Note: the PDK is modified. The flow below ran on IHP SG13G2 with a modified .lib file, in which the cells' delays, pin capacitances and power were randomly rescaled. The results are therefore not those of the original IHP SG13G2. The other PDK files (.lef, .gds, wire RC) are unchanged.

<file path="src/rtl/rtc_bus_writer_if.sv">
// Transaction request/response and RTC multiplexed AD-bus signals for rtc_bus_writer.
// The master side issues requests and models the RTC pins; the slave side is the writer.
interface rtc_bus_writer_if;
  logic       start;
  logic       rw;
  logic [7:0] addr;
  logic [7:0] wdata;
  logic       busy;
  logic       done;
  logic [7:0] rdata;
  logic [7:0] ad_out;
  logic       ad_oe;
  logic [7:0] ad_in;
  logic       ad_sel;
  logic       cs_n;
  logic       rd_n;
  logic       wr_n;

  modport master (
    output start, rw, addr, wdata, ad_in,
    input  busy, done, rdata, ad_out, ad_oe, ad_sel, cs_n, rd_n, wr_n
  );

  modport slave (
    input  start, rw, addr, wdata, ad_in,
    output busy, done, rdata, ad_out, ad_oe, ad_sel, cs_n, rd_n, wr_n
  );
endinterface

</file>
<file path="src/rtl/rtc_bus_writer.sv">
// Drives one address/data transaction onto the RTC's multiplexed AD bus with
// cycle-timed setup/pulse/hold phases; every bus output is a flop.
module rtc_bus_writer #(
  parameter int T_SETUP = 2,
  parameter int T_PULSE = 4,
  parameter int T_HOLD  = 2,
  parameter int T_GAP   = 3
) (
  input  logic           clk,
  input  logic           reset,
  rtc_bus_writer_if.slave bus
);

  typedef enum logic [3:0] {
    S_IDLE, S_A_SETUP, S_A_PULSE, S_A_HOLD, S_GAP,
    S_D_SETUP, S_D_PULSE, S_D_HOLD, S_DONE
  } state_e;

  typedef struct packed {
    logic       busy;
    logic       done;
    logic       cs_n;
    logic       rd_n;
    logic       wr_n;
    logic       ad_sel;
    logic       ad_oe;
    logic [7:0] ad_out;
  } bus_out_t;

  localparam bus_out_t IDLE_OUT = '{busy: 1'b0, done: 1'b0, cs_n: 1'b1, rd_n: 1'b1,
                                    wr_n: 1'b1, ad_sel: 1'b0, ad_oe: 1'b0, ad_out: 8'h00};

  state_e     state_q, state_d;
  logic [7:0] cnt_q, cnt_d;
  logic [7:0] addr_q, addr_d;
  logic [7:0] wdata_q, wdata_d;
  logic       rw_q, rw_d;
  logic [7:0] rdata_q, rdata_d;
  bus_out_t   out_q, out_d;

  // Counter reload value for a timed state: it counts down to 0 and the state exits on 0.
  function automatic logic [7:0] load_of(state_e s);
    case (s)
      S_A_SETUP, S_D_SETUP: load_of = 8'(T_SETUP - 1);
      S_A_PULSE, S_D_PULSE: load_of = 8'(T_PULSE - 1);
      S_A_HOLD,  S_D_HOLD:  load_of = 8'(T_HOLD - 1);
      S_GAP:                load_of = 8'(T_GAP - 1);
      default:              load_of = 8'h00;
    endcase
  endfunction

  function automatic state_e next_of(state_e s);
    case (s)
      S_A_SETUP: next_of = S_A_PULSE;
      S_A_PULSE: next_of = S_A_HOLD;
      S_A_HOLD:  next_of = S_GAP;
      S_GAP:     next_of = S_D_SETUP;
      S_D_SETUP: next_of = S_D_PULSE;
      S_D_PULSE: next_of = S_D_HOLD;
      S_D_HOLD:  next_of = S_DONE;
      default:   next_of = S_IDLE;
    endcase
  endfunction

  // NOTE: every signal assigned in always_comb gets a default first, so no path infers a latch.
  always_comb begin
    state_d = state_q;
    cnt_d   = cnt_q;
    addr_d  = addr_q;
    wdata_d = wdata_q;
    rw_d    = rw_q;
    rdata_d = rdata_q;

    case (state_q)
      S_IDLE: begin
        if (bus.start) begin
          state_d = S_A_SETUP;
          cnt_d   = load_of(S_A_SETUP);
          addr_d  = bus.addr;
          wdata_d = bus.wdata;
          rw_d    = bus.rw;
        end
      end
      S_DONE: begin
        state_d = S_IDLE;
        cnt_d   = 8'h00;
      end
      default: begin
        if (cnt_q == 8'h00) begin
          state_d = next_of(state_q);
          cnt_d   = load_of(next_of(state_q));
          // The read strobe is still low at this edge, so the RTC's data is valid on ad_in.
          if (state_q == S_D_PULSE && rw_q) rdata_d = bus.ad_in;
        end else begin
          cnt_d = cnt_q - 8'h01;
        end
      end
    endcase

    // Outputs are decoded from the state being entered, then registered.
    out_d      = IDLE_OUT;
    out_d.busy = (state_d != S_IDLE);
    case (state_d)
      S_A_SETUP, S_A_PULSE, S_A_HOLD: begin
        out_d.cs_n   = 1'b0;
        out_d.ad_oe  = 1'b1;
        out_d.ad_out = addr_d;
        out_d.wr_n   = (state_d != S_A_PULSE);
      end
      S_D_SETUP, S_D_PULSE, S_D_HOLD: begin
        out_d.cs_n   = 1'b0;
        out_d.ad_sel = 1'b1;
        out_d.ad_oe  = ~rw_d;
        out_d.ad_out = rw_d ? 8'h00 : wdata_d;
        out_d.wr_n   = ~(state_d == S_D_PULSE && !rw_d);
        out_d.rd_n   = ~(state_d == S_D_PULSE && rw_d);
      end
      S_DONE:  out_d.done = 1'b1;
      default: ;
    endcase
  end

  // NOTE: state flops use non-blocking assignments so all registers update together at the edge.
  always_ff @(posedge clk or posedge reset) begin
    if (reset) begin
      state_q <= S_IDLE;
      cnt_q   <= 8'h00;
      addr_q  <= 8'h00;
      wdata_q <= 8'h00;
      rw_q    <= 1'b0;
      rdata_q <= 8'h00;
      out_q   <= IDLE_OUT;
    end else begin
      state_q <= state_d;
      cnt_q   <= cnt_d;
      addr_q  <= addr_d;
      wdata_q <= wdata_d;
      rw_q    <= rw_d;
      rdata_q <= rdata_d;
      out_q   <= out_d;
    end
  end

  assign bus.busy   = out_q.busy;
  assign bus.done   = out_q.done;
  assign bus.cs_n   = out_q.cs_n;
  assign bus.rd_n   = out_q.rd_n;
  assign bus.wr_n   = out_q.wr_n;
  assign bus.ad_sel = out_q.ad_sel;
  assign bus.ad_oe  = out_q.ad_oe;
  assign bus.ad_out = out_q.ad_out;
  assign bus.rdata  = rdata_q;

endmodule

</file>
<file path="src/flat_wrapper.sv">
// flat-port wrapper written by rule: the top's interface ports become plain ports
module rtc_bus_writer_flat 
#(
  parameter int T_SETUP = 2,
  parameter int T_PULSE = 4,
  parameter int T_HOLD  = 2,
  parameter int T_GAP   = 3
)
  (clk, reset, bus_start, bus_rw, bus_addr, bus_wdata, bus_ad_in, bus_busy, bus_done, bus_rdata, bus_ad_out, bus_ad_oe, bus_ad_sel, bus_cs_n, bus_rd_n, bus_wr_n);
  rtc_bus_writer_if bus_i ();
  input  logic clk;
  input  logic reset;
  input wire logic [$bits(bus_i.start)-1:0] bus_start;
  input wire logic [$bits(bus_i.rw)-1:0] bus_rw;
  input wire logic [$bits(bus_i.addr)-1:0] bus_addr;
  input wire logic [$bits(bus_i.wdata)-1:0] bus_wdata;
  input wire logic [$bits(bus_i.ad_in)-1:0] bus_ad_in;
  output wire logic [$bits(bus_i.busy)-1:0] bus_busy;
  output wire logic [$bits(bus_i.done)-1:0] bus_done;
  output wire logic [$bits(bus_i.rdata)-1:0] bus_rdata;
  output wire logic [$bits(bus_i.ad_out)-1:0] bus_ad_out;
  output wire logic [$bits(bus_i.ad_oe)-1:0] bus_ad_oe;
  output wire logic [$bits(bus_i.ad_sel)-1:0] bus_ad_sel;
  output wire logic [$bits(bus_i.cs_n)-1:0] bus_cs_n;
  output wire logic [$bits(bus_i.rd_n)-1:0] bus_rd_n;
  output wire logic [$bits(bus_i.wr_n)-1:0] bus_wr_n;
  assign bus_i.start = bus_start;
  assign bus_i.rw = bus_rw;
  assign bus_i.addr = bus_addr;
  assign bus_i.wdata = bus_wdata;
  assign bus_i.ad_in = bus_ad_in;
  assign bus_busy = bus_i.busy;
  assign bus_done = bus_i.done;
  assign bus_rdata = bus_i.rdata;
  assign bus_ad_out = bus_i.ad_out;
  assign bus_ad_oe = bus_i.ad_oe;
  assign bus_ad_sel = bus_i.ad_sel;
  assign bus_cs_n = bus_i.cs_n;
  assign bus_rd_n = bus_i.rd_n;
  assign bus_wr_n = bus_i.wr_n;
  rtc_bus_writer #(.T_SETUP(T_SETUP), .T_PULSE(T_PULSE), .T_HOLD(T_HOLD), .T_GAP(T_GAP)) u_core (.clk(clk), .reset(reset), .bus(bus_i));
endmodule
</file>
<file path="config.mk">
export PLATFORM = ihp-sg13g2
export DESIGN_NAME = rtc_bus_writer_flat
export DESIGN_NICKNAME = d
export VERILOG_FILES = /design/src/rtl/rtc_bus_writer_if.sv /design/src/rtl/rtc_bus_writer.sv /design/src/flat_wrapper.sv
export SDC_FILE = /design/constraint.sdc
export NUM_CORES = 1
export LEC_CHECK = 0
export BUFFER_PORTS_ARGS = -buffer_cell sg13g2_buf_2
export CAP_MARGIN = 20
export CORE_MARGIN = 20
export CORE_UTILIZATION = 25
export CTS_CLUSTER_SIZE = 4
export DETAILED_ROUTE_END_ITERATION = 10
export HOLD_SLACK_MARGIN = 0.06
export LIB_FILES = /design/modified/sg13g2_stdcell_typ_1p20V_25C.lib
export PLACE_DENSITY = 0.45
export SETUP_SLACK_MARGIN = 0.15
export SLEW_MARGIN = 20
export SYNTH_ARGS = -nofsm -noshare
export SYNTH_HDL_FRONTEND = slang
export SYNTH_SLANG_ARGS = --single-unit
</file>
<file path="constraint.sdc">
create_clock -name clk -period 6.55 [get_ports clk]
set_clock_uncertainty 0.2 [all_clocks]
set_input_delay 1.31 -clock clk [delete_from_list [all_inputs] [get_ports clk]]
set_output_delay 1.31 -clock clk [all_outputs]
set_load 0.01 [all_outputs]
</file>
<file path="ihp-sg13g2_excerpts/config.mk">
# Excerpt of ihp-sg13g2/config.mk
# A value set with ?= is a default, which the design's own settings replace.
export DONT_USE_CELLS += \
sg13g2_lgcp_1 \
sg13g2_sighold \
sg13g2_slgcp_1 \
sg13g2_dfrbp_2
export IO_PLACER_V ?= Metal2
export IO_PLACER_H ?= Metal3
export CORE_MARGIN ?= 17.5
export PLACE_DENSITY ?= 0.65
export MIN_ROUTING_LAYER    ?= Metal2
export MAX_ROUTING_LAYER    ?= Metal5
</file>
<file path="ihp-sg13g2_excerpts/tech.lef">
# Excerpt of ihp-sg13g2/lef/sg13g2_tech.lef
LAYER Metal1
  TYPE ROUTING ;
  DIRECTION HORIZONTAL ;
  PITCH 0.42 ;
  WIDTH 0.16 ;
END Metal1
LAYER Metal2
  TYPE ROUTING ;
  DIRECTION VERTICAL ;
  PITCH 0.48 ;
  WIDTH 0.20 ;
END Metal2
LAYER Metal3
  TYPE ROUTING ;
  DIRECTION HORIZONTAL ;
  PITCH 0.42 ;
  WIDTH 0.20 ;
END Metal3
LAYER Metal4
  TYPE ROUTING ;
  DIRECTION VERTICAL ;
  PITCH 0.48 ;
  WIDTH 0.20 ;
END Metal4
LAYER Metal5
  TYPE ROUTING ;
  DIRECTION HORIZONTAL ;
  PITCH 0.42 ;
  WIDTH 0.20 ;
END Metal5
# Excerpt of ihp-sg13g2/lef/sg13g2_stdcell.lef
SITE CoreSite
  CLASS CORE ;
  SIZE 0.48 BY 3.78 ;
END CoreSite
</file>
<file path="ihp-sg13g2_excerpts/setRC.tcl">
# Excerpt of ihp-sg13g2/setRC.tcl
# kohm/um and pF/um, for estimates until the routed wires are extracted.
set_layer_rc -layer Metal2 -resistance 2.53519E-03 -capacitance 1.69121E-04
set_layer_rc -layer Metal3 -resistance 1.54329E-03 -capacitance 1.82832E-04
set_layer_rc -layer Metal4 -resistance 6.31424E-04 -capacitance 1.66454E-04
set_layer_rc -layer Metal5 -resistance 6.84051E-04 -capacitance 8.57431E-05
set_wire_rc -signal -resistance 2.07259E-03 -capacitance 1.73072E-04
set_wire_rc -clock -resistance 2.48603E-03 -capacitance 1.44812E-04
</file>
<file path="ihp-sg13g2_excerpts/modified/cells.lib">
/* modified .lib: these are not the original PDK's values */
/* An excerpt, not the whole library; the values are the modified ones that the flow read. Cells:
   for some kinds of gate, the type with the most instances after synthesis of run 1. Some cells of
   the worst setup path after layout of run 1 are included. Delay tables are given for some arcs of
   that path, cut to the rows and columns near its slews and loads. Where several tables fit an
   arc's edges, the slowest sets its delay; tables that set no delay on this path are left out. The
   other tables are samples, cut to their first index points. Other cells, attributes and tables are
   omitted. */
/* /design/modified/sg13g2_stdcell_typ_1p20V_25C.lib (modified) */
library (sg13g2_stdcell_typ_1p20V_25C) {
  delay_model : table_lookup;
  capacitive_load_unit (1,pf);
  leakage_power_unit : "1pW";
  time_unit : "1ns";
  voltage_unit : "1V";
  nom_voltage : 1.2;
  power_lut_template (POWER_7x7ds1) {
    variable_1 : input_transition_time;
    variable_2 : total_output_net_capacitance;
  }
  lu_table_template (TIMING_DELAY_7x7ds1) {
    variable_1 : input_net_transition;
    variable_2 : total_output_net_capacitance;
  }
  power_lut_template (passive_POWER_7x1ds1) {
    variable_1 : input_transition_time;
  }
  cell (sg13g2_a21oi_1) {
    area : 9.072;
    cell_leakage_power : 192.321;
    pin (Y) {
      direction : "output";
      function : "!((A1*A2)+B1)";
      timing () {
        related_pin : "A1";
        timing_sense : negative_unate;
        timing_type : combinational;
        cell_rise (TIMING_DELAY_7x7ds1) {
          index_1 ("0.0186, 0.0966, 0.174");
          index_2 ("0.001, 0.0234");
          values ( \
            "0.0656743, 0.250184", \
            "0.101707, 0.295627", \
            "0.121431, 0.333833" \
          );
        }
      }
    }
    pin (A1) {
      direction : "input";
      capacitance : 0.00283308;
    }
    pin (A2) {
      direction : "input";
      capacitance : 0.00286652;
    }
    pin (B1) {
      direction : "input";
      capacitance : 0.00270559;
    }
  }
  cell (sg13g2_and3_1) {
    area : 12.7008;
    cell_leakage_power : 233.193;
    pin (X) {
      direction : "output";
      function : "(A*B*C)";
      timing () {
        related_pin : "A";
        timing_sense : positive_unate;
        timing_type : combinational;
        cell_rise (TIMING_DELAY_7x7ds1) {
          index_1 ("0.0186, 0.0966, 0.174");
          index_2 ("0.001, 0.0234");
          values ( \
            "0.13575, 0.249917", \
            "0.183767, 0.298705", \
            "0.218722, 0.335978" \
          );
        }
      }
    }
    pin (A) {
      direction : "input";
      capacitance : 0.00289072;
    }
    pin (B) {
      direction : "input";
      capacitance : 0.00286643;
    }
    pin (C) {
      direction : "input";
      capacitance : 0.00287563;
    }
  }
  cell (sg13g2_buf_1) {
    area : 7.2576;
    cell_leakage_power : 133.484;
    pin (X) {
      direction : "output";
      function : "A";
      timing () {
        related_pin : "A";
        timing_sense : positive_unate;
        timing_type : combinational;
        cell_rise (TIMING_DELAY_7x7ds1) {
          index_1 ("0.174, 0.3294");
          index_2 ("0.001, 0.0234, 0.039, 0.0648");
          values ( \
            "0.158796, 0.261292, 0.327945, 0.438007", \
            "0.203349, 0.310137, 0.376665, 0.486229" \
          );
        }
      }
    }
    pin (A) {
      direction : "input";
      capacitance : 0.00201442;
    }
  }
  cell (sg13g2_buf_2) {
    area : 9.072;
    pin (X) {
      direction : "output";
      function : "A";
      timing () {
        related_pin : "A";
        timing_sense : positive_unate;
        timing_type : combinational;
        cell_fall (TIMING_DELAY_7x7ds1) {
          index_1 ("0.0186, 0.0966");
          index_2 ("0.001, 0.0468");
          values ( \
            "0.093403, 0.187529", \
            "0.148913, 0.245028" \
          );
        }
      }
    }
    pin (A) {
      direction : "input";
      capacitance : 0.00233114;
    }
  }
  cell (sg13g2_dfrbpq_1) {
    area : 48.9888;
    cell_leakage_power : 1072.08;
    pin (Q) {
      direction : "output";
      function : "IQ";
      timing () {
        related_pin : "CLK";
        timing_sense : non_unate;
        timing_type : rising_edge;
        cell_rise (TIMING_DELAY_7x7ds1) {
          index_1 ("0.0186, 0.0966");
          index_2 ("0.001, 0.0234, 0.039");
          values ( \
            "0.232905, 0.330118, 0.394659", \
            "0.288886, 0.386956, 0.45167" \
          );
        }
      }
    }
    pin (CLK) {
      direction : "input";
      capacitance : 0.00329592;
      internal_power () {
        rise_power (passive_POWER_7x1ds1) {
          index_1 ("0.0186, 0.0966, 0.174");
          values ( \
            "0.0134771, 0.0130058, 0.013038" \
          );
        }
      }
    }
    pin (D) {
      direction : "input";
      capacitance : 0.00168935;
    }
    pin (RESET_B) {
      direction : "input";
      capacitance : 0.00605313;
    }
    ff (IQ,IQN) {
      clear : "RESET_B'";
      clocked_on : "CLK";
      next_state : "D";
    }
  }
  cell (sg13g2_inv_1) {
    area : 5.4432;
    cell_leakage_power : 72.4537;
    pin (Y) {
      direction : "output";
      function : "!(A)";
      timing () {
        related_pin : "A";
        timing_sense : negative_unate;
        timing_type : combinational;
        cell_rise (TIMING_DELAY_7x7ds1) {
          index_1 ("0.0186, 0.0966, 0.174");
          index_2 ("0.001, 0.0234");
          values ( \
            "0.0207703, 0.0857459", \
            "0.0402317, 0.128653", \
            "0.0499539, 0.16264" \
          );
        }
      }
    }
    pin (A) {
      direction : "input";
      capacitance : 0.00329757;
    }
  }
  cell (sg13g2_mux2_1) {
    area : 18.144;
    cell_leakage_power : 330.094;
    pin (X) {
      direction : "output";
      function : "(!S*A0)+(S*A1)";
      timing () {
        related_pin : "S";
        timing_sense : negative_unate;
        timing_type : combinational;
        when : "(A0 * !A1)";
        cell_fall (TIMING_DELAY_7x7ds1) {
          index_1 ("0.174, 0.3294");
          index_2 ("0.001, 0.0234, 0.039");
          values ( \
            "0.320822, 0.430194, 0.490615", \
            "0.371478, 0.481007, 0.541261" \
          );
        }
      }
      internal_power () {
        related_pin : "S";
        rise_power (POWER_7x7ds1) {
          index_1 ("0.0186, 0.0966");
          index_2 ("0.001, 0.0234");
          values ( \
            "0.00735218, 0.00766047", \
            "0.0072782, 0.00757085" \
          );
        }
      }
    }
    pin (A0) {
      direction : "input";
      capacitance : 0.00330885;
    }
    pin (A1) {
      direction : "input";
      capacitance : 0.00343269;
    }
    pin (S) {
      direction : "input";
      capacitance : 0.00600987;
    }
  }
  cell (sg13g2_nand2_1) {
    area : 7.2576;
    pin (Y) {
      direction : "output";
      function : "!(A*B)";
      timing () {
        related_pin : "A";
        timing_sense : negative_unate;
        timing_type : combinational;
        cell_rise (TIMING_DELAY_7x7ds1) {
          index_1 ("0.0186, 0.0966, 0.174");
          index_2 ("0.0234, 0.039, 0.0648");
          values ( \
            "0.113787, 0.170426, 0.26386", \
            "0.169662, 0.228321, 0.322398", \
            "0.213933, 0.279599, 0.377238" \
          );
        }
      }
    }
    pin (A) {
      direction : "input";
      capacitance : 0.00323224;
    }
    pin (B) {
      direction : "input";
      capacitance : 0.00333549;
    }
  }
  cell (sg13g2_nand3b_1) {
    area : 12.7008;
    cell_leakage_power : 164.119;
    pin (Y) {
      direction : "output";
      function : "!(!A_N*B*C)";
    }
    pin (A_N) {
      direction : "input";
      capacitance : 0.00248927;
    }
    pin (B) {
      direction : "input";
      capacitance : 0.00332986;
    }
    pin (C) {
      direction : "input";
      capacitance : 0.00334862;
    }
  }
  cell (sg13g2_nor2_1) {
    area : 7.2576;
    cell_leakage_power : 101.167;
    pin (Y) {
      direction : "output";
      function : "!(A+B)";
      timing () {
        related_pin : "B";
        timing_sense : negative_unate;
        timing_type : combinational;
        cell_rise (TIMING_DELAY_7x7ds1) {
          index_1 ("0.0186, 0.0966");
          index_2 ("0.001, 0.0234, 0.039");
          values ( \
            "0.0602543, 0.285403, 0.438561", \
            "0.0991411, 0.34542, 0.498748" \
          );
        }
      }
    }
    pin (A) {
      direction : "input";
      capacitance : 0.00370963;
    }
    pin (B) {
      direction : "input";
      capacitance : 0.00356125;
    }
  }
  cell (sg13g2_nor3_1) {
    area : 9.072;
    pin (Y) {
      direction : "output";
      function : "!(A+B+C)";
      timing () {
        related_pin : "B";
        timing_sense : negative_unate;
        timing_type : combinational;
        cell_fall (TIMING_DELAY_7x7ds1) {
          index_1 ("0.0966, 0.174, 0.3294");
          index_2 ("0.001, 0.0234, 0.039");
          values ( \
            "0.0944015, 0.209805, 0.270677", \
            "0.121356, 0.269798, 0.341095", \
            "0.157207, 0.36016, 0.45116" \
          );
        }
      }
    }
    pin (A) {
      direction : "input";
      capacitance : 0.0036734;
    }
    pin (B) {
      direction : "input";
      capacitance : 0.00368716;
    }
    pin (C) {
      direction : "input";
      capacitance : 0.00353649;
    }
  }
  cell (sg13g2_o21ai_1) {
    area : 9.072;
    cell_leakage_power : 212.755;
    pin (Y) {
      direction : "output";
      function : "!((A1+A2)*B1)";
      timing () {
        related_pin : "A1";
        timing_sense : negative_unate;
        timing_type : combinational;
        cell_rise (TIMING_DELAY_7x7ds1) {
          index_1 ("0.0186, 0.0966, 0.174");
          index_2 ("0.001, 0.0234");
          values ( \
            "0.0648363, 0.216918", \
            "0.0924879, 0.248351", \
            "0.110467, 0.275252" \
          );
        }
      }
      internal_power () {
        related_pin : "B1";
        rise_power (POWER_7x7ds1) {
          index_1 ("0.0186, 0.0966");
          index_2 ("0.001, 0.0234, 0.039");
          values ( \
            "0.00139817, 0.00182217, 0.00181587", \
            "0.00127155, 0.00162731, 0.00165948" \
          );
        }
      }
    }
    pin (A1) {
      direction : "input";
      capacitance : 0.00380985;
    }
    pin (A2) {
      direction : "input";
      capacitance : 0.00377488;
    }
    pin (B1) {
      direction : "input";
      capacitance : 0.00362688;
    }
  }
  cell (sg13g2_or4_1) {
    area : 14.5152;
    cell_leakage_power : 151.413;
    pin (X) {
      direction : "output";
      function : "(A+B+C+D)";
      timing () {
        related_pin : "A";
        timing_sense : positive_unate;
        timing_type : combinational;
        cell_rise (TIMING_DELAY_7x7ds1) {
          index_1 ("0.0186, 0.0966, 0.174");
          index_2 ("0.001, 0.0234");
          values ( \
            "0.0763315, 0.155026", \
            "0.125012, 0.203533", \
            "0.158651, 0.238568" \
          );
        }
      }
    }
    pin (A) {
      direction : "input";
      capacitance : 0.00219967;
    }
    pin (B) {
      direction : "input";
      capacitance : 0.00212258;
    }
    pin (C) {
      direction : "input";
      capacitance : 0.00209473;
    }
    pin (D) {
      direction : "input";
      capacitance : 0.00202495;
    }
  }
}
</file>
(results with the modified .lib)
Word level (Yosys, flattened, before mapping)
Cells that the tools add are included.

cells by class
  muxes and demuxes = 23
  equality and inequality tests = 24
  reduce and logical (&&, ||, !) cells = 14
  add/sub/neg operators = 1
  bitwise logic cells = 4

operators with widths
  operator               count
  $mux W8                7
  $eq A4 B3 Y1 const B   11
  $pmux W4 S7            1
  $eq A4 B2 Y1 const B   6
  $pmux W9 S2            1
  $mux W4                4
  $pmux W8 S2            1
  $eq A4 B1 Y1 const B   3
  $eq A4 B4 Y1 const B   2
  $logic_not A8 Y1       1
  $pmux W4 S2            1
  $sub A8 B1 Y8 const B  1
  $mux W1                6
  $pmux W2 S3            1
  $reduce_or A3 Y1       2
  $reduce_or A6 Y1       1
  $logic_not A4 Y1       1
  $ne A4 B2 Y1 const B   1
  $not A1 Y1             4
  $reduce_bool A4 Y1     1
  $reduce_or A2 Y1       2
  $reduce_or A4 Y1       1
  $logic_and A1 B1 Y1    3
  $reduce_and A3 Y1      1
  3 further kinds        3

storage, ports and cells
  bits in registers = 52
  logic and storage cells = 80

Longest topological paths before layout
Gate-level depths: netlist of run 1.

  word-level depth = 9
  depth in mapped cells = 8
  depth with buffers taken out = 5

Worst setup path before layout of run 1
OpenSTA, ideal clock, no wires.

  path type = input to register
  start = input bus_start
  end = register u_core.out_q (netlist bit u_core.bus.ad_out[4])
  setup slack = 3882 ps
  data arrival time = 2265 ps
  required time = 6147 ps
  cell stages on the path = 6
  cell sequence = nand2_1 > buf_4 > buf_4 > mux2_1 > nor2_1 > nor3_1

RTL lines
  element               line                   RTL
  from (decl)           flat_wrapper.sv:13     input wire logic [$bits(bus_i.start)-1:0] bus_start;
  to (signal assigned)  rtc_bus_writer.sv:140  out_q <= out_d;
  to (decl)             rtc_bus_writer.sv:39   bus_out_t out_q, out_d;

Use of the excerpt's cells after synthesis of run 1
cells by type
  cell type         count  area (um^2)
  dfrbpq_1          52     2547.4
  mux2_1            27     489.9
  o21ai_1           19     172.4
  nor2_1            19     137.9
  nor3_1            13     117.9
  inv_1             11     59.9
  and3_1            9      114.3
  nand3b_1          9      114.3
  a21oi_1           7      63.5
  nand2_1           7      50.8
  buf_1             6      43.5
  buf_2             5      45.4
  or4_1             2      29.0
  other types (14)  40     488.0
  all cells         226    4474.2

Worst setup path after layout of run 1, arc by arc
Loads are pin plus wire capacitance. Wire resistance can move a delay away from a plain table lookup.

start of the path
  path type = input to register
  arrival at the input port = 1.3100 ns

arc by arc
  cell type  arc   edge in and out  input wire delay (ns)  slew at the input (ns)  output load (pF)  cell delay (ns)
  buf_2      A->X  fall->fall       0.0000                 0.0001                  0.0341            0.1474
  nand2_1    A->Y  fall->rise       0.0009                 0.0976                  0.0280            0.1875
  buf_1      A->X  rise->rise       0.0002                 0.1795                  0.0310            0.2955
  buf_1      A->X  rise->rise       0.0002                 0.2030                  0.0343            0.3169
  buf_1      A->X  rise->rise       0.0003                 0.2235                  0.0470            0.3772
  mux2_1     S->X  rise->fall       0.0007                 0.3011                  0.0088            0.4004
  nor2_1     B->Y  fall->rise       0.0001                 0.0833                  0.0040            0.1254
  nor3_1     B->Y  rise->fall       0.0000                 0.1246                  0.0026            0.1130

at the end point
  data arrival time = 3.2758 ns
  required time = 6.5337 ns
  setup slack = 3.2579 ns

(results with the modified .lib)
==> results of run 1 <==
layer usage:
metal   vias to the layer above  part of all wire  routed length, um  global-route usage
Metal1                      965                 -                  -                   -
Metal2                      858              0.52               4410              0.0955
Metal3                       12              0.48               4060              0.0666
Metal4                        0            0.0041                 35                   0
Metal5                        -                 0                  0                   0
report_power, final:
part / switching [uW] / internal, uW / total [uW]
logic: 8.31 / 5.53 / 13.9
registers: 0 / 509 / 509
clock network: 77.7 / 80.2 / 159
total: 86.0 / 594 / 682
through the flow:
step	instance area, um^2	std cells	power [uW]	utilization	worst slack, ps
6_report	5090	295	682	0.297	3260
5_1_grt	5090	295	699	0.297	3110
4_1_cts	5090	295	686	0.297	3250
3_5_place_dp	4900	282	536	0.286	2820
3_3_place_gp	4900	282	536	0.286	2880
2_1_floorplan	4470	226	527	-	3530
worst max path at each step:
stage	depth (start not counted)	to	from	slack (ps)
2_1_floorplan	1	u_core.addr_q[0]	reset	3530
3_3_place_gp	8	u_core.bus.ad_out[3]	bus_start	2880
3_5_place_dp	8	u_core.bus.ad_out[3]	bus_start	2820
4_1_cts	8	u_core.bus.ad_out[3]	bus_start	3250
5_1_grt	8	u_core.bus.ad_out[3]	bus_start	3110
6_report	8	u_core.bus.ad_out[3]	bus_start	3260
cells in the mapped netlist, drive strengths merged (4+ instances only):
| master | number | area, um^2 |
|---|---|---|
| dfrbpq | 52 | 2550 |
| mux2 | 27 | 490 |
| nor2 | 21 | 160 |
| o21ai | 19 | 172 |
| buf | 16 | 189 |
| nor3 | 13 | 118 |
| inv | 11 | 59.9 |
| and3 | 9 | 114 |
| nand3b | 9 | 114 |
| nand2 | 8 | 61.7 |
| nand4 | 8 | 87.1 |
| a21oi | 7 | 63.5 |
| nor2b | 6 | 54.4 |
| nor4 | 4 | 76.2 |
sequential cells by signal (all words and copies together), names as in the netlist, 4 cells and up:
register and count:
u_core.addr_q 8, u_core.bus.rdata 8, u_core.state_q 4, u_core.bus.ad_out 8, u_core.wdata_q 8, u_core.cnt_q 8
critical path, stage by stage:
cell and delay [ps]:
buf_2 150, nand2_1 190, buf_1 300, buf_1 320, buf_1 380, mux2_1 400, nor2_1 130, nor3_1 110
kinds of logic (layout without fill, tap and decap cells):
family / Yosys count / after routing / synth area share
muxes: 27 / 27 / 0.109
buffers and inverters: 27 / 96 / 0.0556
DFF: 52 / 52 / 0.569
AOI/OAI and AO/OA: 28 / 28 / 0.0576
and+or+nand+nor: 92 / 92 / 0.208
cell type report:
| type | instances | share of cell area |
|---|---|---|
| inverters | 11 | 0.0118 |
| flip-flops and latches | 52 | 0.501 |
| clock buffers | 13 | 0.0371 |
| repair buffers | 72 | 0.121 |
| multi-input cells | 147 | 0.330 |
==> impl_metrics.tcl, run 1 <==
set metrics [dict create \
    routed-via-count 1835 \
    multi_input_area_um2 1680 \
    seqCellArea_um2 2550 \
    holdPathStages 1 \
    die-height_um 174 \
    rsz0062_at_grt "false" \
    slew_headroom 0.808 \
    wl_per_cell_um 28.8 \
    root_buffer "buf_4" \
    grt_pass1_wl_um 13500 \
    routed_via_density 6.22 \
    synth_area_um2 4470 \
    drv_cap 0 \
    hold_start "u_core.cnt_q[7]" \
    place_congestion 0.531 \
    crit_path_max_fanout 7 \
    status "completed" \
    io_pins 51 \
    placementRows 34 \
    fmax_mhz 304 \
    final_common_cell "dfrbpq_1" \
    cp-start-kind "primary input" \
    hold_end "u_core.cnt_q[7]" \
    hpwl_um 6430 \
    p_leak_uw 1.60 \
    diodes 0 \
    syn_nets 254 \
    insertion_delay_ps 390 \
    cts_buffer_depth 2 \
    yosys_warnings 1 \
    most-common-layout-cells "dfrbpq_1 (52), buf_2 (50), mux2_1 (27), buf_1 (22)" \
    min_period_over_period 0.503 \
    slew_viol_final 0 \
    numPortBuffers 50 \
    yosysSeqAreaShare 0.569 \
    drive_above_1_share 0.234 \
    ys.flop_type "dfrbpq_1" \
    min_path_type "flop to flop" \
    die_area_um2 30200 \
    yosys.cell_types.count 27 \
    tns_ps 0 \
    final-hold-violation-count 0 \
    first_pass_iters 4 \
    synth_cells 226 \
    grt_usage 0.0397 \
    cts_tree "done" \
    cts_max_level 3 \
    ant_nets 0 \
    grt_max_degree 9 \
    coreArea_um2 17100 \
    cp.required_ps 6530 \
    rr_worst_depth 8 \
    arrival_ps 3280 \
    cts_made_buffers 9 \
    clk_pin_slew_ps 90 \
    post_cts_resize_count 0 \
    r2r_start "u_core.state_q[2]" \
    drv_fanout 0 \
    cts_setup_buffers 0 \
    first_global_vias 2036 \
    power.density_nw_per_um2 134 \
    crit-reg2reg-capture "u_core.bus.ad_out[3]" \
    first_iter_violations 51 \
    initial_utilization 0.261 \
    r2r_slack_ps 3430 \
    setup_viol 0 \
    area_growth_pct 13.7 \
    synth_seq_cells 52 \
    drcViolationCount 0 \
    fin_crit_ps 3290 \
    vdd_ir_drop_max_mv 0.937 \
    tightest_slew_ps 482 \
    crit_path_end_kind "flop" \
    die_w_um 174 \
    taps 0 \
    fin_hold_ws_ps 287 \
    fill_cells 1153 \
    postRouteWirelength_um 8500 \
    path_class "primary input to flop" \
    finalNetCount 321 \
    antenna_found_initial 0 \
    postCtsHoldBufs 0 \
    grt_overflow 0 \
    avgSynthCellArea_um2 19.8 \
    cts.sinks 52 \
]
No activity file was read; power rests on OpenSTA's default activity.
==> run 2, diff against run 1 <==
--- a/config.mk
+++ b/config.mk
@@ -5,6 +5,7 @@
 export SDC_FILE = /design/constraint.sdc
 export NUM_CORES = 1
 export LEC_CHECK = 0
+export ABC_AREA = 1
 export BUFFER_PORTS_ARGS = -buffer_cell sg13g2_buf_2
 export CAP_MARGIN = 20
 export CORE_MARGIN = 20
@@ -13,7 +14,7 @@
 export DETAILED_ROUTE_END_ITERATION = 10
 export HOLD_SLACK_MARGIN = 0.06
 export LIB_FILES = /design/modified/sg13g2_stdcell_typ_1p20V_25C.lib
-export PLACE_DENSITY = 0.45
+export PLACE_DENSITY = 0.47
 export SETUP_SLACK_MARGIN = 0.15
 export SLEW_MARGIN = 20
 export SYNTH_ARGS = -nofsm -noshare
==> constraint.sdc (replaced) <==
create_clock -name clk -period 2.85 [get_ports clk]
set_clock_uncertainty 0.2 [all_clocks]
set_input_delay 0.57 -clock clk [delete_from_list [all_inputs] [get_ports clk]]
set_output_delay 0.57 -clock clk [all_outputs]
set_load 0.01 [all_outputs]
(results with the modified .lib)
==> run 2 against run 1 <==
  * Sequential share of layout area increased by 1.8 points
  * Non-clock buffer count up 3
  * Total power grew 130%
  * First-iteration DRC count increased by 67%
  * Core utilization up 1.0 points
  * Synthesized cell count up 4.0%
  * Combinational power increased by 110%
  * Cell count is 6.8% higher
  * Critical path type is now flop to flop
  * Critical endpoint is now u_core.bus.ad_out[4]
  * Largest cell class unchanged
  * Largest power group unchanged
  * Highest routed layer unchanged
==> impl_metrics.tcl, run 2 <==
set metrics [dict create \
    status "completed" \
    syn_nets 263 \
    insertion_delay_ps 390 \
    drv_fanout 0 \
    postCtsHoldBufs 0 \
    drv_cap 0 \
    grt_max_degree 9 \
    slowest_delay_ps 360 \
    cp.buffers_inverters 3 \
    power.density_nw_per_um2 313 \
    antenna_found_initial 0 \
    cts_made_buffers 9 \
    synth_top_cell_by_area "dfrbpq_1" \
    final-hold-violation-count 0 \
    avgSynthCellArea_um2 17.7 \
    area_growth_pct 18.3 \
    slew_viol_final 0 \
    critPathSlowestCell "dfrbpq_1" \
    routed-via-count 1710 \
    cts_tree "done" \
    io_pins 51 \
    cp_top_family "simple AND/OR/NAND/NOR gates" \
    ys_top_cells_by_count "dfrbpq_1 (52), inv_1 (41), o21ai_1 (41)" \
    postRouteWirelength_um 7560 \
    final_common_cell "buf_2" \
    fin_crit_ps 2520 \
    clk_pin_slew_ps 90 \
    ys.flop_type "dfrbpq_1" \
    first_pass_iters 4 \
    yosys_warnings 1 \
    cp.required_ps 2860 \
    seqCellArea_um2 2550 \
    ant_nets 0 \
    crit_path_max_fanout 8 \
    synth.top_cell.area_share 0.612 \
    die-height_um 169 \
    numPortBuffers 50 \
    crit_path_end_kind "flop" \
    root_buffer "buf_4" \
    setup_viol 0 \
    drcViolationCount 0 \
    first_global_vias 1828 \
    routed_via_density 5.43 \
    most-common-layout-cells "buf_2 (54), dfrbpq_1 (50), inv_1 (41), o21ai_1 (41), nand2_1 (34)" \
    cts_max_level 3 \
    die_area_um2 28600 \
    cts_buffer_depth 2 \
    placementRows 33 \
    synth_seq_cells 52 \
    p_leak_uw 1.48 \
    vdd_ir_drop_max_mv 3.24 \
    hpwl_um 5820 \
    diodes 0 \
    cts.sinks 52 \
    multi_input_area_um2 1250 \
    min_path_type "primary input to flop" \
    rsz0062_at_grt "false" \
    ys_top_cells_by_area "dfrbpq_1 (61%), o21ai_1 (8.9%), nand2_1 (6.1%)" \
    coreArea_um2 16000 \
    grt_overflow 0 \
    cp-start-kind "flop" \
    taps 0 \
    tns_ps 0 \
    synth_cells 235 \
    path_common_cell "buf_1" \
    initial_utilization 0.259 \
    finalNetCount 341 \
    fmax_mhz 397 \
    first_iter_violations 85 \
    grt_pass1_wl_um 12000 \
    fin_area_um2 4920 \
    utilization 0.307 \
    min_period_over_period 0.883 \
    die_w_um 169 \
    yosysMostFrequentCell "dfrbpq_1" \
    path_cells "or3_1 > nor2_2 > nand2_2 > buf_1 > buf_1 > buf_1 > nand2b_1 > o21ai_1 > o21ai_1" \
    arrival_ps 2530 \
    drive_above_1_share 0.279 \
    yosys.cell_types.count 23 \
    fill_cells 1089 \
    place_congestion 0.497 \
    path_class "flop to flop" \
    tightest_slew_ps 504 \
    slew_headroom 0.799 \
    synth_area_um2 4160 \
    yosysSeqAreaShare 0.612 \
    placedInstanceArea_um2 4700 \
    wl_per_cell_um 24.0 \
    grt_usage 0.0389 \
]
## run 2: cell types whose count changed in the layout (fill, tap and decap cells not counted), sizes merged, moves of 5 or more
cell / previous run / this run
inv: 11 / 46
nand2: 8 / 42
o21ai: 19 / 41
mux2: 27 / 8
nor2: 21 / 6
nor3: 13 / 0
and3: 9 / 0
nand2b: 3 / 12
nand3b: 9 / 2
nor2b: 6 / 0
a21oi: 7 / 2
xnor2: 0 / 5
## run 2: metal layers
layer,GRT usage,wire [um],vias up
Metal1,-,-,938
Metal2,0.0990,4200,756
Metal3,0.0612,3310,16
Metal4,0,51,0
Metal5,0,0,-
## run 2: worst min-delay path, stage by stage
cell,delay [ps]
buf_2,90
inv_1,30
o21ai_1,50
## run 2: where the power goes
part	internal (uW)	total (uW)	switching, uW
Sequential	1150	1150	0
Combinational	13.1	29.7	16.6
Clock	184	363	177
## run 2: logic make-up after synthesis
| group | Yosys count | synth area share |
|---|---|---|
| DFF | 52 | 0.612 |
| muxes | 8 | 0.0349 |
| and+or+nand+nor | 72 | 0.151 |
| AOI/OAI and AO/OA | 43 | 0.0937 |
| buffers and inverters | 54 | 0.0876 |
| xor gates and xnor gates | 6 | 0.0209 |
## run 2: final timing paths
kind                                startpoint                   end  slack (ps)  cells past startpoint
setup / recovery             u_core.state_q[0]  u_core.bus.ad_out[4]         330                      9
hold / removal                    bus_ad_in[0]   u_core.bus.rdata[0]         180                      3
setup reg to reg             u_core.state_q[0]  u_core.bus.ad_out[4]         330                      9
hold reg to reg            u_core.bus.rdata[7]   u_core.bus.rdata[7]         240                      2
max in group asynchronous                reset       u_core.cnt_q[0]        1290                      4
min in group asynchronous                reset      u_core.addr_q[1]         300                      2
## run 2: layout make-up
type / count / area share
flip-flops and latches: 52 / 0.518
repair buffers: 75 / 0.135
clock buffers: 13 / 0.0383
inverters: 46 / 0.0534
multi-input cells: 129 / 0.255
## run 2: stage by stage
step	instances	hold slack, ps	worst slack, ps	total power [uW]
after floorplan	235	182	573	1180
after global placement	300	204	149	1200
after detailed placement	300	213	114	1200
after CTS	315	159	189	1550
after global routing	315	138	143	1580
final	315	183	334	1540
## run 2: timing repair
action,CTS,global route
setup buffers,2,0
gates cloned,0,0
pin swaps,1,1
resized for setup,0,7
hold endpoints to repair,0,0
endpoints found under the setup margin,4,11
==> run 3, diff against run 2 <==
--- a/config.mk
+++ b/config.mk
@@ -9,13 +9,13 @@
 export BUFFER_PORTS_ARGS = -buffer_cell sg13g2_buf_2
 export CAP_MARGIN = 20
 export CORE_MARGIN = 20
-export CORE_UTILIZATION = 25
+export CORE_UTILIZATION = 40
 export CTS_CLUSTER_SIZE = 4
 export DETAILED_ROUTE_END_ITERATION = 10
 export HOLD_SLACK_MARGIN = 0.06
 export LIB_FILES = /design/modified/sg13g2_stdcell_typ_1p20V_25C.lib
-export PLACE_DENSITY = 0.47
-export SETUP_SLACK_MARGIN = 0.15
+export PLACE_DENSITY = 0.68
+export SETUP_SLACK_MARGIN = 0.1
 export SLEW_MARGIN = 20
 export SYNTH_ARGS = -nofsm -noshare
 export SYNTH_HDL_FRONTEND = slang
(results with the modified .lib)
==> run 3 against run 2 <==
  * Worst setup slack got worse by 11 ps
  * Critical endpoint is now u_core.bus.ad_out[6]
  * Register-to-register slack about the same
  * Cell area decreased by 0.15%
==> impl_metrics.tcl, run 3 (synthesis gave the netlist of run 2 again) <==
set metrics [dict create \
    path_class "flop to flop" \
    numPortBuffers 50 \
    wl_per_cell_um 21.9 \
    grt_overflow 0 \
    postRouteWirelength_um 6930 \
    first_global_vias 1716 \
    vdd_ir_drop_max_mv 2.34 \
    die-height_um 142 \
    routed_via_density 5.30 \
    cts_max_level 3 \
    finalNetCount 342 \
    tns_ps 0 \
    cts.sinks 52 \
    drv_cap 0 \
    min_period_over_period 0.887 \
    slowest_delay_ps 410 \
    cp.required_ps 2850 \
    slew_headroom 0.843 \
    clk_pin_slew_ps 90 \
    first_pass_iters 4 \
    setup_viol 0 \
    status "completed" \
    rsz0062_at_grt "false" \
    postCtsHoldBufs 0 \
    grt_max_degree 9 \
    final_common_cell "buf_2" \
    placementRows 26 \
    drcViolationCount 0 \
    initial_utilization 0.416 \
    grt_pass1_wl_um 10500 \
    crit_path_end_kind "flop" \
    grt_usage 0.0494 \
    fmax_mhz 396 \
    antenna_found_initial 0 \
    path_cells "or3_1 > nor2_2 > nand2_1 > buf_1 > buf_1 > nand2b_1 > o21ai_1 > o21ai_1" \
    arrival_ps 2530 \
    root_buffer "buf_4" \
    drive_above_1_share 0.266 \
    cts_buffer_depth 2 \
    tightest_slew_ps 394 \
    min_path_type "primary input to flop" \
    most-common-layout-cells "buf_2 (54), dfrbpq_1 (52), inv_1 (41), o21ai_1 (41), nand2_1 (35)" \
    crit_path_max_fanout 8 \
    cts_made_buffers 9 \
    diodes 0 \
    taps 0 \
    cp.buffers_inverters 2 \
    final-hold-violation-count 0 \
    p_leak_uw 0.690 \
    die_w_um 142 \
    area_growth_pct 18.1 \
    cp_top_family "simple AND/OR/NAND/NOR gates" \
    routed-via-count 1674 \
    fin_crit_ps 2530 \
    critPathSlowestCell "buf_1" \
    fin_hold_ws_ps 192 \
    io_pins 51 \
    cts_tree "done" \
    drv_fanout 0 \
    insertion_delay_ps 390 \
    ant_nets 0 \
    cp-start-kind "flop" \
    power.density_nw_per_um2 311 \
    place_congestion 0.537 \
    hpwl_um 5350 \
    coreArea_um2 10000 \
    slew_viol_final 0 \
    die_area_um2 20200 \
    first_iter_violations 133 \
]
-- run 3: layout make-up --
type | instances | area, um^2
Multi-Input combinational cell | 129 | 1250
Inverter | 46 | 263
Fill cell | 597 | 5090
Timing Repair Buffer | 76 | 666
Clock buffer | 13 | 189
Sequential cell | 52 | 2550
-- run 3: through the flow --
stage / total power (uW) / instance area (um^2) / setup WS (ps) / util / std cells
2_1_floorplan: 1180 / 4160 / 573 / - / 235
3_3_place_gp: 1200 / 4660 / 332 / 0.466 / 295
3_5_place_dp: 1200 / 4660 / 233 / 0.466 / 295
4_1_cts: 1540 / 4850 / 152 / 0.485 / 308
5_1_grt: 1560 / 4920 / 111 / 0.491 / 316
6_report: 1530 / 4920 / 323 / 0.491 / 316
-- run 3: layer usage --
metal / share of wire / vias to the layer above / wire length, um / global-route usage
Metal5: 0.00058 / - / 4 / 0
Metal4: 0.016 / 2 / 108 / 0
Metal3: 0.49 / 26 / 3370 / 0.0846
Metal2: 0.50 / 710 / 3450 / 0.117
Metal1: - / 936 / - / -
-- run 3: path summary, 6_finish.rpt --
| kind | startpoint | to | slack [ps] | depth (start not counted) |
|---|---|---|---|---|
| max | u_core.state_q[1] | u_core.bus.ad_out[6] | 320 | 8 |
| min | bus_ad_in[4] | u_core.bus.rdata[4] | 190 | 3 |
| max reg2reg | u_core.state_q[1] | u_core.bus.ad_out[6] | 320 | 8 |
| min reg2reg | u_core.bus.rdata[4] | u_core.bus.rdata[4] | 240 | 2 |
| max in group asynchronous | reset | u_core.wdata_q[2] | 1370 | 4 |
| min in group asynchronous | reset | u_core.bus.rd_n | 420 | 2 |
-- run 3: timing repair --
action	CTS	global route
resized for setup	0	1
setup buffers	0	8
endpoints found under the setup margin	0	16
-- run 3: worst reg2reg max path, delay by kind of cell (launching register included) --
kind	cells	stage delay, ps
simple gates	4	890
flops	1	390
buf+inv	2	680
compound gates	2	190
-- run 3: power by group --
group	total [uW]	internal, uW	switching [uW]
registers	1150	1150	0
clock network	352	184	168
logic	28.3	12.9	15.4
total	1530	1340	183
